File: src/rtl/mag_hard_iron_cal.sv
// mag_hard_iron_cal -- per-axis min/max sweep for hard-iron offsets, with offset-corrected output path.
// Rev 1.0
`default_nettype none

module mag_hard_iron_cal #(
   parameter int unsigned MIN_SAMPLES = 16
) (
   input  logic               clk,
   input  logic               rst,
   input  logic               in_valid,
   input  logic signed [15:0] in_x,
   input  logic signed [15:0] in_y,
   input  logic signed [15:0] in_z,
   input  logic               cal_en,
   input  logic               cal_clear,
   output logic               out_valid,
   output logic signed [15:0] out_x,
   output logic signed [15:0] out_y,
   output logic signed [15:0] out_z,
   output logic signed [15:0] off_x,
   output logic signed [15:0] off_y,
   output logic signed [15:0] off_z,
   output logic               cal_active,
   output logic               cal_done,
   output logic               cal_fail,
   output logic [7:0]         sample_cnt
);

   typedef enum logic [1:0] {
      S_RUN    = 2'd0,
      S_CAL    = 2'd1,
      S_COMMIT = 2'd2
   } state_t;

   localparam logic signed [15:0] POS_MAX = 16'sh7FFF;
   localparam logic signed [15:0] NEG_MIN = 16'sh8000;
   localparam logic [7:0]         MIN_CNT = MIN_SAMPLES[7:0];

   state_t             state;
   logic signed [15:0] smp     [3];
   logic signed [15:0] min_trk [3];
   logic signed [15:0] max_trk [3];
   logic signed [15:0] off_r   [3];
   logic signed [15:0] out_r   [3];
   logic [7:0]         cnt;
   logic               done_r;
   logic               fail_r;
   logic               vld_r;

   assign smp[0] = in_x;
   assign smp[1] = in_y;
   assign smp[2] = in_z;

   function automatic logic signed [15:0] sat_sub(input logic signed [15:0] a,
                                                  input logic signed [15:0] b);
      logic signed [16:0] d;
      d = {a[15], a} - {b[15], b};
      if (d > 17'sd32767)
         sat_sub = POS_MAX;
      else if (d < -17'sd32768)
         sat_sub = NEG_MIN;
      else
         sat_sub = d[15:0];
   endfunction

   // Midpoint in 17 bits, arithmetic shift; result always fits in 16 bits.
   function automatic logic signed [15:0] midpoint(input logic signed [15:0] lo,
                                                   input logic signed [15:0] hi);
      logic signed [16:0] s;
      s = {lo[15], lo} + {hi[15], hi};
      midpoint = s[16:1];
   endfunction

   always_ff @(posedge clk or negedge rst) begin
      if (!rst) begin
         state  <= S_RUN;
         cnt    <= 8'd0;
         done_r <= 1'b0;
         fail_r <= 1'b0;
         vld_r  <= 1'b0;
         for (int i = 0; i < 3; i++) begin
            min_trk[i] <= POS_MAX;
            max_trk[i] <= NEG_MIN;
            off_r[i]   <= 16'sd0;
            out_r[i]   <= 16'sd0;
         end
      end else begin
         done_r <= 1'b0;
         fail_r <= 1'b0;
         vld_r  <= in_valid;

         // Output path always uses the offsets held before this edge.
         if (in_valid) begin
            for (int i = 0; i < 3; i++)
               out_r[i] <= sat_sub(smp[i], off_r[i]);
         end

         if (cal_clear) begin
            state <= S_RUN;
            cnt   <= 8'd0;
            for (int i = 0; i < 3; i++) begin
               min_trk[i] <= POS_MAX;
               max_trk[i] <= NEG_MIN;
               off_r[i]   <= 16'sd0;
            end
         end else begin
            case (state)
               S_RUN: begin
                  if (cal_en) begin
                     state <= S_CAL;
                     if (in_valid) begin
                        cnt <= 8'd1;
                        for (int i = 0; i < 3; i++) begin
                           min_trk[i] <= smp[i];
                           max_trk[i] <= smp[i];
                        end
                     end else begin
                        cnt <= 8'd0;
                        for (int i = 0; i < 3; i++) begin
                           min_trk[i] <= POS_MAX;
                           max_trk[i] <= NEG_MIN;
                        end
                     end
                  end
               end
               S_CAL: begin
                  if (in_valid) begin
                     if (cnt != 8'hFF)
                        cnt <= cnt + 8'd1;
                     for (int i = 0; i < 3; i++) begin
                        if (smp[i] < min_trk[i])
                           min_trk[i] <= smp[i];
                        if (smp[i] > max_trk[i])
                           max_trk[i] <= smp[i];
                     end
                  end
                  if (!cal_en)
                     state <= S_COMMIT;
               end
               S_COMMIT: begin
                  state <= S_RUN;
                  if (cnt >= MIN_CNT) begin
                     done_r <= 1'b1;
                     for (int i = 0; i < 3; i++)
                        off_r[i] <= midpoint(min_trk[i], max_trk[i]);
                  end else begin
                     fail_r <= 1'b1;
                  end
               end
               default: state <= S_RUN;
            endcase
         end
      end
   end

   assign out_valid  = vld_r;
   assign out_x      = out_r[0];
   assign out_y      = out_r[1];
   assign out_z      = out_r[2];
   assign off_x      = off_r[0];
   assign off_y      = off_r[1];
   assign off_z      = off_r[2];
   assign cal_active = (state == S_CAL);
   assign cal_done   = done_r;
   assign cal_fail   = fail_r;
   assign sample_cnt = cnt;

endmodule

`default_nettype wire

File: config.mk
export PLATFORM = ihp-sg13g2
export DESIGN_NAME = mag_hard_iron_cal
export DESIGN_NICKNAME = d
export VERILOG_FILES = /design/src/rtl/mag_hard_iron_cal.sv
export SDC_FILE = /design/constraint.sdc
export NUM_CORES = 1
export LEC_CHECK = 0
export ABC_AREA = 1
export BUFFER_PORTS_ARGS = -buffer_cell sg13g2_buf_2
export CAP_MARGIN = 20
export CORE_ASPECT_RATIO = 1.5
export CORE_MARGIN = 22
export CORE_UTILIZATION = 45
export DETAILED_ROUTE_END_ITERATION = 10
export PLACE_DENSITY = 0.65
export SYNTH_ARGS = -nofsm -noshare
export SYNTH_HDL_FRONTEND = slang
export SYNTH_SLANG_ARGS = --single-unit
File: constraint.sdc
create_clock -name clk -period 2.6 [get_ports clk]
set_input_delay 0.52 -clock clk [delete_from_list [all_inputs] [get_ports clk]]
set_output_delay 0.52 -clock clk [all_outputs]
set_load 0.005 [all_outputs]
---- Word-level counts from Yosys, hierarchy flattened ----
Index checks and enable logic that the tools add are counted.
word-level totals
  bits in registers ....................... 205
  latch bits .............................. 0
  RAM bits ................................ 0
  memory bits (read-only) ................. 0
  input port bits ......................... 53
  word-level logic and storage cells ...... 104
  memories ................................ 0
operators by class
  add/sub/neg operators ................... 7
  multipliers ............................. 0
  div/mod/pow operators ................... 0
  $lt $le $gt $ge ......................... 13
  eq/ne operators ......................... 13
  shift-type cells ........................ 0
  multiplexer cells ....................... 41
  bitwise gates (word level) .............. 0
  reductions and logical operators ........ 13
operator list
  cell                                                               number
  2-to-1 mux 48 bit                                                  11
  2-to-1 mux 16 bit                                                  12
  case mux 48 bit (2 select lines)                                   2
  adder 16 x 16 -> 17 bit                                            3
  > comparator 17 x 16 -> 1 bit, second input constant               3
  < comparator 17 x 16 -> 1 bit, second input constant               3
  subtractor 16 x 16 -> 17 bit                                       3
  > comparator 16 bit                                                3
  < comparator 16 bit                                                3
  2-to-1 mux 8 bit                                                   4
  AND reduction 4 bit                                                7
  != test 3 x 2 -> 1 bit, second input constant                      7
  case mux 8 bit (2 select lines)                                    1
  != test 3 bit, second input constant                               3
  adder 8 x 1 -> 8 bit, second input constant                        1
  greater-or-equal comparator 8 x 5 -> 1 bit, second input constant  1
  != test 8 bit, second input constant                               1
  2-to-1 mux 1 bit                                                   7
  2-to-1 mux 2 bit                                                   3
  case mux 2 bit (2 select lines)                                    1
  AND reduction 2 bit                                                2
  nonzero test 2 bit                                                 2
  nonzero test 3 bit                                                 1
  equality test 2 x 1 -> 1 bit, second input constant                1
  2 further kinds                                                    2

---- Logic depth before layout (Yosys ltp) ----
Gate-level depths: netlist (run 1).
  word-level depth ........................ 5
  gate-level depth with buffers ........... 23
  gate-level depth less buffers ........... 22

---- Worst setup path before layout (run 1) ----
OpenSTA, ideal clock, no wires.
  path type ............................... in2reg
  start point ............................. in in_y[1]
  end point ............................... reg out_r (netlist bit out_y[2])
  library setup time ...................... 0.121 ns
  arrival time ............................ 1.939 ns
  setup slack ............................. 0.539 ns
  stages .................................. 23
  path buffers ............................ 3
  path through ............................ buf_8 inv_4 nand2_1 a21oi_2 nand2_1 nand3_1 nand2_2 nand3_1 nand2_2 nand3_1 nand2_1 nand3_1 nand2_2 nand3_1 nand2_1 nand3_1 nand2_1 nand2_2 nand2_1 buf_8 buf_16 nand2_2 a21oi_2
between the ends
  cells in the longest elaborated chain, start to end .. 4
  elaborated cells between the ends (all ways) .. 5
  classes of those cells .................. 1 x add/sub; 2 x order compare; 2 x mux
RTL lines
  what                              RTL line  text
  start, declared                   12        input logic signed [15:0] in_y,
  subtractor 16 x 16 -> 17 bit (*)  57        d = {a[15], a} - {b[15], b};
  < comparator 17 x 16 -> 1 bit     60        else if (d < -17'sd32768)
  2-to-1 mux 16 bit                 60
  2-to-1 mux 16 bit (*)             58        if (d > 17'sd32767)
  end signal, assigned by index     95        out_r[i] <= sat_sub(smp[i], off_r[i]);
  end, declared                     44        logic signed [15:0] out_r [3];
Every way passes the cells marked *; elsewhere a longest branch is shown, timed or not.
A chain may end at the register's enable or synchronous reset.

---- Worst setup path after layout (run 1) ----
  start point ............................. in in_y[1]
  end point ............................... reg out_r (netlist bit out_y[1])
The elaborated chain is that of the path after synthesis.

==> impl_metrics.csv, run 1 <==
group,metric,value,unit
cts,cts_max_level,2,
die,die_w,240,um
final_layout,final_nets,2266,
sta,hold_violations,0,
routing,routed-via-count,13526,
worst_setup_path,slowest_delay,0.21,ns
run,drv_cap,0,
logic_synthesis,avgSynthCellArea,12.7,sq um
pwr,powerDensity,310,mW/mm^2
die,taps,0,
logic_synthesis,synth_compound_area_frac,0.142,
die,core,0.0569,sq mm
die,row_count,77,
routing,wl,58200,um
routing,post_drt_via_cell_ratio,6.11,
sta,fin_crit,2.28,ns
logic_synthesis,synth-xor-area-share,0.0348,
worst_setup_path,cp_slowest_cell,"buf_4",
sta,tns,0,ns
cts,cts_setup_buffers,0,
placed_design,dp.final_hpwl,47600,um
logic_synthesis,yosysMostFrequentCell,"nand2_1",
logic_synthesis,synth_comb_area_leader,"simple AND/OR/NAND/NOR gates",
logic_synthesis,ys_types,34,
placed_design,port_buffers,160,
die,die_height,338,um
routing,first_iter_violations,859,
routing,wire_per_inst,26.3,um
global_routing,grt_max_degree,9,
pwr,vdd_ir_drop_max,14.5,mV
logic_synthesis,synth_cells,2040,
worst_setup_path,crit_family,"simple AND/OR/NAND/NOR gates",
logic_synthesis,synth.cell_area,0.0259,sq mm
worst_setup_path,criticalPathCategory,"input port to flop",
routing,drt_pre_antenna_iters,5,
cts,numCtsBuffers,31,
die,io-pin-count,161,
final_layout,post-route-util,0.497,
cts,cts_tree,"built",
die,die-area,0.0809,sq mm
placed_design,routabilityCongestion,0.532,
min_path,hold_path.class,"flop to flop",
sta,drv_fanout,0,
worst_setup_path,cp.required,2.73,ns
logic_synthesis,synth_common_cells,"nand2_1 (347), nor2_1 (247), inv_1 (242)",
logic_synthesis,ys_ff_latch,205,
global_routing,grt_pass1_vias,13099,
logic_synthesis,synth_top_cell_by_area,"dfrbpq_1",
final_layout,fill_cells,3474,
sta,finalCritPeriodShare,0.878,
worst_setup_path,start_kind,"input port",
routing,drc,0,
sta,fmax,0.438,GHz
final_layout,drive_gt1_frac,0.147,
cts,clock-root-buffer,"buf_16",
cts,cts_sinks,205,
final_layout,antenna-diode-count,0,
cts,clock_path_buffers,3,
sta,tightest_slew,0.626,ns
worst_setup_path,arrival,2.41,ns
logic_synthesis,ys_top_cells_by_area,"dfrbpq_1 (39%), nand2_1 (9.7%), nor2_1 (6.9%)",
worst_setup_path,crit_fanout,8,
cts,clk_latency,0.26,ns
global_routing,gr-total-overflow,0,
global_routing,grt_pass1_wl,89300,um
global_routing,antenna_found_initial,0,
logic_synthesis,synth_top_area_share,0.388,
sta,relSlewSlack,0.750,
logic_synthesis,synthesis.nets,2093,
logic_synthesis,ys_seq_area_frac,0.388,
outcome,run_status,"complete, no violations",
cts,cts-hold-fix-buffers,0,
worst_setup_path,path_cells,"buf_2 -> inv_4 -> nand2_1 -> a21oi_2 -> nand2_1 -> nand3_1 -> nand2_2 -> nand3_1 -> nand2_2 -> nand3_1 -> nand2_1 -> nand3_1 -> nand2_2 -> nand3_1 -> nand2_1 -> nand3_1 -> nand2_1 -> nand2_2 -> nand2_1 -> buf_4 -> nand2_2 -> a21oi_2",
logic_synthesis,muxShareOfSynthArea,0.000702,
logic_synthesis,ys.flop_type,"dfrbpq_1",
pwr,leakage,1920,nW
global_routing,globalRouteTotalUtil,0.0938,
sta,setup_viol,0,
logic_synthesis,yosysWarningCount,1,
worst_setup_path,crit_path_end_kind,"flop",
sta,fin_skew,0.0116,ns
routing,ant_nets,0,
cts,cts_resized,0,
final_layout,area_delta_synth_final,9.19,%
sta,rsz0062_at_grt,"false",
sta,finalMaxSlewViolations,0,
cts,path_clk_slew,0.02,ns
die,initial_core_util,0.455,
logic_synthesis,synthSimpleGateAreaFrac,0.311,
worst_setup_path,critPathBufInv,3,
## state kept, by name, summed over array words and instances (netlist names), 2 cells and up
signal and cells:
max_trk 48, min_trk 48, off_x 16, off_y 16
off_z 16, out_x 16, out_y 16, out_z 16
sample_cnt 8, state 2
## routing by layer
| layer | vias up | global-route usage | share of wire | wire length [um] |
|---|---|---|---|---|
| Metal2 | 6138 | 0.258 | 0.56 | 32600 |
| Metal4 | 10 | 0.00103 | 0.045 | 2640 |
| Metal3 | 348 | 0.131 | 0.39 | 23000 |
| Metal1 | 7030 | - | - | - |
| Metal5 | - | 0 | 0.0011 | 64 |
## layout make-up
type | instances | area (sq um) | share of cell area
clock buffer | 34 | 1520 | 0.0538
inverter | 269 | 1560 | 0.0553
multi-input combinational | 1420 | 12600 | 0.447
sequential | 205 | 10000 | 0.356
timing repair buffer | 286 | 2480 | 0.0878
## path summary, 6_finish.rpt
kind	depth (start not counted)	startpoint	endpoint	slack, ns
min in group asynchronous	2	rst	max_trk[20]	0.70
min	1	state[1]	state[0]	0.29
max	22	in_y[1]	out_y[1]	0.32
max reg2reg	20	off_x[0]	out_x[7]	0.45
min reg2reg	1	state[1]	state[0]	0.29
max in group asynchronous	4	rst	out_x[8]	1.31
## worst reg2reg max path, stage by stage, from the launching register on
cell and delay [ns]:
dfrbpq_1 0.24, nand2_1 0.09, a21oi_1 0.13, nand2_1 0.07
nand3_1 0.09, nand2_1 0.06, nand3_1 0.10, nand2_1 0.07
nand3_1 0.08, nand2_1 0.06, nand3_1 0.08, nand2_1 0.06
nand3_1 0.09, nand2_1 0.06, nand3_1 0.13, nand2_1 0.08
nand2_2 0.07, nand2_1 0.14, buf_2 0.16, nand2_1 0.07
a21oi_1 0.08
## through the flow
stage | instances | setup WS [ns] | power [mW] | hold slack [ns] | cell area (sq um)
6_report | 2214 | 0.317 | 8.75 | 0.290 | 28200
5_1_grt | 2214 | 0.0971 | 9.07 | 0.310 | 28200
4_1_cts | 2214 | 0.347 | 8.78 | 0.291 | 28200
3_5_place_dp | 2180 | 0.0507 | 5.92 | 0.285 | 26700
3_3_place_gp | 2180 | 0.0813 | 5.89 | 0.266 | 26700
2_1_floorplan | 2040 | 0.539 | 5.56 | 0.265 | 25900
## cell usage in the layout (no fill, tap or decap), drive strengths merged, types with 4 or more instances in the layout
cell type	count
nand3b	21
a22oi	62
and2	13
o21ai	187
nor2b	44
dfrbpq	205
inv	269
nand2b	44
buf	320
xor2	13
nand4	13
nor2	254
nand3	163
a221oi	4
a21o	11
a21oi	116
nor3	15
nor4	4
nand2	404
xnor2	49
## report_power, final
part,internal (mW),switching (mW)
Combinational,0.475,0.784
Clock,1.87,0.984
Sequential,4.51,0.124
## logic make-up (layout without fill, tap and decap cells)
group	Yosys count	in the layout
buf+inv	415	589
flops	205	205
simple gates	977	977
xor+xnor	62	62
mux	1	1
compound gates	380	380
No activity file was read; power rests on OpenSTA's default activity.
==> inputs of run 2 (changes only) <==
- GPL_TIMING_DRIVEN: unset -> 0
==> impl_metrics.csv, run 2 (same netlist as run 1, synthesis figures left out) <==
group,metric,value,unit
die,core,0.0569,sq mm
cts,path_clk_slew,0.02,ns
sta,finalMaxSlewViolations,0,
routing,ant_nets,0,
placed_design,dp.final_hpwl,52000,um
routing,metal4_length,3730,um
run,drv_cap,0,
cts,cts_tree,"built",
routing,drt_pre_antenna_iters,5,
worst_setup_path,cp.required,2.74,ns
cts,clock_path_buffers,3,
worst_setup_path,arrival,2.52,ns
sta,setup_viol,0,
final_layout,regArea,0.0100,sq mm
cts,cts_sinks,205,
global_routing,antenna_found_initial,0,
global_routing,gr-total-overflow,0,
sta,finalCritPeriodShare,0.917,
sta,fin_skew,0.00553,ns
worst_setup_path,crit_path_end_kind,"flop",
die,row_count,77,
sta,hold_violations,0,
global_routing,grt_pass1_vias,13574,
routing,first_iter_violations,815,
pwr,leakage,1860,nW
final_layout,final_nets,2332,
die,initial_core_util,0.455,
outcome,run_status,"complete, no violations",
routing,post_drt_via_cell_ratio,6.18,
final_layout,fill_cells,3504,
pwr,powerDensity,305,mW/mm^2
sta,fmax,0.419,GHz
die,taps,0,
min_path,hold_path.class,"flop to flop",
sta,tightest_slew,0.419,ns
placed_design,routabilityCongestion,0.535,
die,die_w,240,um
sta,drv_fanout,0,
final_layout,final_common_cell,"nand2_1",
min_path,hold_depth,2,
placed_design,post-place-ws,-0.173,ns
cts,numCtsBuffers,31,
routing,drc,0,
routing,wire_per_inst,28.1,um
final_layout,top_regs,"max_trk x48, min_trk x48",
final_layout,antenna-diode-count,0,
routing,routed-via-count,14092,
global_routing,globalRouteTotalUtil,0.103,
pwr,vdd_ir_drop_max,5.55,mV
routing,dr_wl_metal3,25900,um
sta,worst_slack,0.216,ns
cts,cts_max_level,2,
placed_design,port_buffers,114,
die,die_height,338,um
worst_setup_path,start_kind,"input port",
worst_setup_path,r2r_cells,21,
routing,drt-metal2-wl,34500,um
final_layout,layout_common_cells,"nand2_1 (347), nor2_1 (247), inv_1 (242)",
global_routing,grt_pass1_wl,95900,um
placed_design,post_dp_cell_area,0.0275,sq mm
die,io-pin-count,161,
sta,rsz0062_at_grt,"false",
cts,clock-root-buffer,"buf_16",
cts,clk_latency,0.26,ns
final_layout,area_delta_synth_final,12.5,%
sta,fin_crit,2.38,ns
worst_setup_path,criticalPathCategory,"input port to flop",
final_layout,design_area,0.0291,sq mm
die,die-area,0.0809,sq mm
worst_setup_path,crit_fanout,8,
routing,wl,64200,um
global_routing,grt_max_degree,9,
final_layout,multi_input_area,0.0126,sq mm
final_layout,drive_gt1_frac,0.134,
sta,relSlewSlack,0.833,
run 2: cell count changes in the layout (fill, tap and decap cells not counted), sizes merged:
cell / change
buf: +66
run 2: layout make-up:
| type | instances | area share |
|---|---|---|
| flip-flops and latches | 205 | 0.345 |
| clock buffers | 34 | 0.0522 |
| multi-input cells | 1420 | 0.434 |
| plain buffers | 146 | 0.0557 |
| inverters | 269 | 0.0536 |
| repair buffers | 206 | 0.0592 |
run 2: what timing repair did:
action / 4_1_cts / 5_1_grt
endpoints found under the hold margin: 0 / 0
endpoints found under the setup margin: 0 / 26
hold buffers: 0 / 0
setup buffers: 0 / 5
gates resized for setup: 0 / 7
run 2: per-layer routing:
metal,vias up,share of wire,GRT usage
Metal1,7176,-,-
Metal2,6470,0.54,0.273
Metal3,438,0.40,0.147
Metal4,8,0.058,0.00571
Metal5,-,0.00033,0
run 2: power breakdown:
group	switching, mW	internal (mW)
combinational	0.862	0.524
clock	1.02	1.87
sequential	0.0864	4.51
total	1.96	6.91
run 2: worst paths after layout:
kind                           start          end  slack, ns
hold / removal             out_x[10]    out_x[10]       0.29
max in group asynchronous        rst  min_trk[12]       0.96
setup / recovery             in_z[1]     out_z[6]       0.22
hold reg to reg            out_x[10]    out_x[10]       0.29
min in group asynchronous        rst    out_x[12]       0.92
setup reg to reg            off_z[0]     out_z[6]       0.39
run 2: through the flow:
step,setup TNS [ns],power (mW),instances,util,hold slack [ns]
CTS,0,8.88,2275,0.511,0.294
detailed placement,-3.04,6.00,2241,0.484,0.286
global route,0,9.18,2280,0.512,0.313
finish,0,8.87,2280,0.512,0.294
global placement,-170.22,5.96,2154,0.473,0.278
floorplan,0,5.56,2040,-,0.265
run 2: worst max-delay path, stage by stage:
cell and delay (ns):
buf_2 0.09, inv_4 0.04, nand2_1 0.05, a21oi_1 0.13, nand2b_2 0.06, nand3_1 0.09, nand2_2 0.06, nand3_1 0.09
nand2_1 0.08, nand3_1 0.08, nand2_1 0.07, nand3_1 0.12, nand2_2 0.06, nand3_1 0.10, nand2_1 0.07, nand3_1 0.17
nand2_2 0.07, nand2_1 0.07, a21oi_2 0.11, buf_4 0.12, buf_1 0.14, nand2_1 0.09, nand2_1 0.04
==> inputs of run 3 (changes only) <==
- ABC_AREA: 1 -> unset
- ABC_CLOCK_PERIOD_IN_PS: unset -> 2600
- BUFFER_PORTS_ARGS: -buffer_cell sg13g2_buf_2 -> -buffer_cell sg13g2_buf_4
==> impl_metrics.csv, run 3 <==
group,metric,value,unit
placed_design,dp.final_hpwl,53900,um
worst_setup_path,start_kind,"input port",
routing,wl,66900,um
global_routing,gr-total-overflow,0,
logic_synthesis,muxShareOfSynthArea,0.0463,
sta,finalMaxSlewViolations,0,
min_path,hold_path.class,"flop to flop",
routing,ant_nets,0,
die,initial_core_util,0.453,
sta,tns,0,ns
sta,setup_viol,0,
logic_synthesis,ys_types,37,
routing,drt_pre_antenna_iters,7,
sta,finalCritPeriodShare,0.981,
global_routing,grt_max_degree,9,
worst_setup_path,r2r_cells,18,
cts,clock-root-buffer,"buf_16",
routing,drc,0,
cts,clk_latency,0.26,ns
min_path,hold_depth,2,
logic_synthesis,synthesis.nets,2032,
logic_synthesis,avgSynthCellArea,13.7,sq um
final_layout,drive_gt1_frac,0.112,
global_routing,grt_pass1_wl,99300,um
logic_synthesis,yosysMostFrequentCell,"nand2_1",
worst_setup_path,crit_fanout,8,
logic_synthesis,synthSimpleGateAreaFrac,0.235,
worst_setup_path,cp_slowest_cell,"a221oi_1",
cts,path_clk_slew,0.02,ns
sta,hold_violations,0,
logic_synthesis,synth_comb_area_leader,"simple AND/OR/NAND/NOR gates",
routing,wire_per_inst,29.6,um
logic_synthesis,synth_top_cell_by_area,"dfrbpq_1",
routing,routed-via-count,14123,
sta,rsz0062_at_grt,"true",
final_layout,stdcell_count,2260,
final_layout,final_common_cell,"buf_1",
sta,relSlewSlack,0.821,
logic_synthesis,ys_top_cells_by_area,"dfrbpq_1 (37%), o21ai_1 (7.1%), xnor2_1 (6.6%)",
final_layout,area_delta_synth_final,15.7,%
worst_setup_path,path_common_cell,"buf_1",
logic_synthesis,synth_compound_area_frac,0.156,
pwr,powerDensity,288,mW/mm^2
final_layout,layout_common_cells,"buf_1 (294), nand2_1 (227), o21ai_1 (212)",
final_layout,final_nets,2312,
worst_setup_path,crit_path_end_kind,"flop",
worst_setup_path,slowest_delay,0.21,ns
worst_setup_path,arrival,2.67,ns
cts,clock_path_buffers,3,
logic_synthesis,yosysWarningCount,1,
outcome,run_status,"complete, no violations",
die,die_height,344,um
sta,fmax,0.392,GHz
global_routing,globalRouteTotalUtil,0.103,
final_layout,antenna-diode-count,0,
placed_design,port_buffers,114,
logic_synthesis,synth_top_area_share,0.371,
sta,tightest_slew,0.449,ns
cts,cts_sinks,205,
global_routing,grt_pass1_vias,13537,
pwr,vdd_ir_drop_max,7.11,mV
logic_synthesis,synth-xor-area-share,0.0912,
die,die-area,0.0841,sq mm
cts,cts_max_level,2,
logic_synthesis,ys_ff_latch,205,
logic_synthesis,synth_common_cells,"nand2_1 (227), o21ai_1 (212), dfrbpq_1 (205)",
logic_synthesis,synth_cells,1979,
die,core,0.0598,sq mm
worst_setup_path,cp.required,2.72,ns
sta,drv_fanout,0,
pwr,leakage,1960,nW
global_routing,antenna_found_initial,2,
routing,post_drt_via_cell_ratio,6.25,
sta,fin_skew,0.00591,ns
die,row_count,79,
die,taps,0,
worst_setup_path,path_cells,"buf_4 -> buf_1 -> inv_1 -> a221oi_1 -> nand3_1 -> buf_4 -> nor4_1 -> a21o_1 -> a21oi_1 -> and2_1 -> buf_1 -> o21ai_1 -> nand3_1 -> buf_2 -> buf_1 -> buf_2 -> nand2_1 -> o21ai_1",
worst_setup_path,criticalPathCategory,"input port to flop",
final_layout,top_regs,"max_trk x48, min_trk x48",
run,drv_cap,0,
die,io-pin-count,161,
cts,numCtsBuffers,31,
cts,cts_tree,"built",
routing,first_iter_violations,943,
logic_synthesis,ys.flop_type,"dfrbpq_1",
die,die_w,244,um
logic_synthesis,synth.cell_area,0.0271,sq mm
logic_synthesis,ys_seq_area_frac,0.371,
sta,fin_crit,2.55,ns
placed_design,routabilityCongestion,0.515,
placed_design,dp_cells,2196,
==> run 3: cell types whose count changed after synthesis, sizes merged, moves of 75 or more <==
| cell | delta |
|---|---|
| nand2 | -177 |
| inv | -140 |
| nand3 | -133 |
| buf | +91 |
| nor2 | -85 |
| xnor2 | +75 |
==> run 3: path summary, 6_finish.rpt <==
check / end / slack [ns] / start
min: out_y[14] / 0.30 / out_y[14]
min in group asynchronous: state[0] / 0.91 / rst
max reg2reg: out_z[6] / 0.15 / off_z[0]
min reg2reg: out_y[14] / 0.30 / out_y[14]
max: max_trk[5] / 0.05 / in_z[8]
max in group asynchronous: min_trk[17] / 0.79 / rst
==> run 3: cells by family (layout without fill, tap and decap cells) <==
logic type,after synthesis,in the layout
and+or+nand+nor,745,745
AOI/OAI and AO/OA,424,424
buffers and inverters,366,647
DFF,205,205
xor gates and xnor gates,170,170
muxes,69,69
==> run 3: what timing repair did <==
item	4_1_cts	5_1_grt
hold buffers	0	0
setup endpoints to repair	8	70
setup buffers	26	9
pin swaps	2	7
gates resized for setup	1	24
==> run 3: worst max-delay path, delay by kind of cell <==
family	cells	cell delay (ns)
simple gates	5	0.61
compound gates	5	0.56
buf+inv	8	1.00
==> run 3: routing by layer <==
layer	share of wire	GRT usage	wire length [um]
Metal5	0.00081	0	54
Metal4	0.046	0.00295	3070
Metal3	0.39	0.140	25800
Metal2	0.57	0.285	38000
==> run 3: area by class of cell <==
class / instances / area (sq um)
Sequential cell: 205 / 10000
Inverter: 129 / 706
Buffer: 237 / 2040
Fill cell: 3438 / 28500
Multi-Input combinational cell: 1408 / 14300
Timing Repair Buffer: 247 / 2670
Clock buffer: 34 / 1520
==> run 3: report_power, final <==
part | switching, mW | internal, mW
Combinational | 0.926 | 0.695
Sequential | 0.0505 | 4.49
Clock | 0.991 | 1.87
Total | 1.97 | 7.06
==> run 3: stage by stage <==
step	hold slack, ns	util	worst slack [ns]	instance area [sq um]	power (mW)
after floorplan	0.273	-	0.413	27100	5.67
after detailed placement	0.291	0.493	-0.330	29500	6.17
final	0.297	0.524	0.0505	31300	9.03
after CTS	0.300	0.522	0.0210	31200	9.03
after global routing	0.309	0.524	-0.0334	31300	9.33
after global placement	0.289	0.481	-0.127	28700	6.10
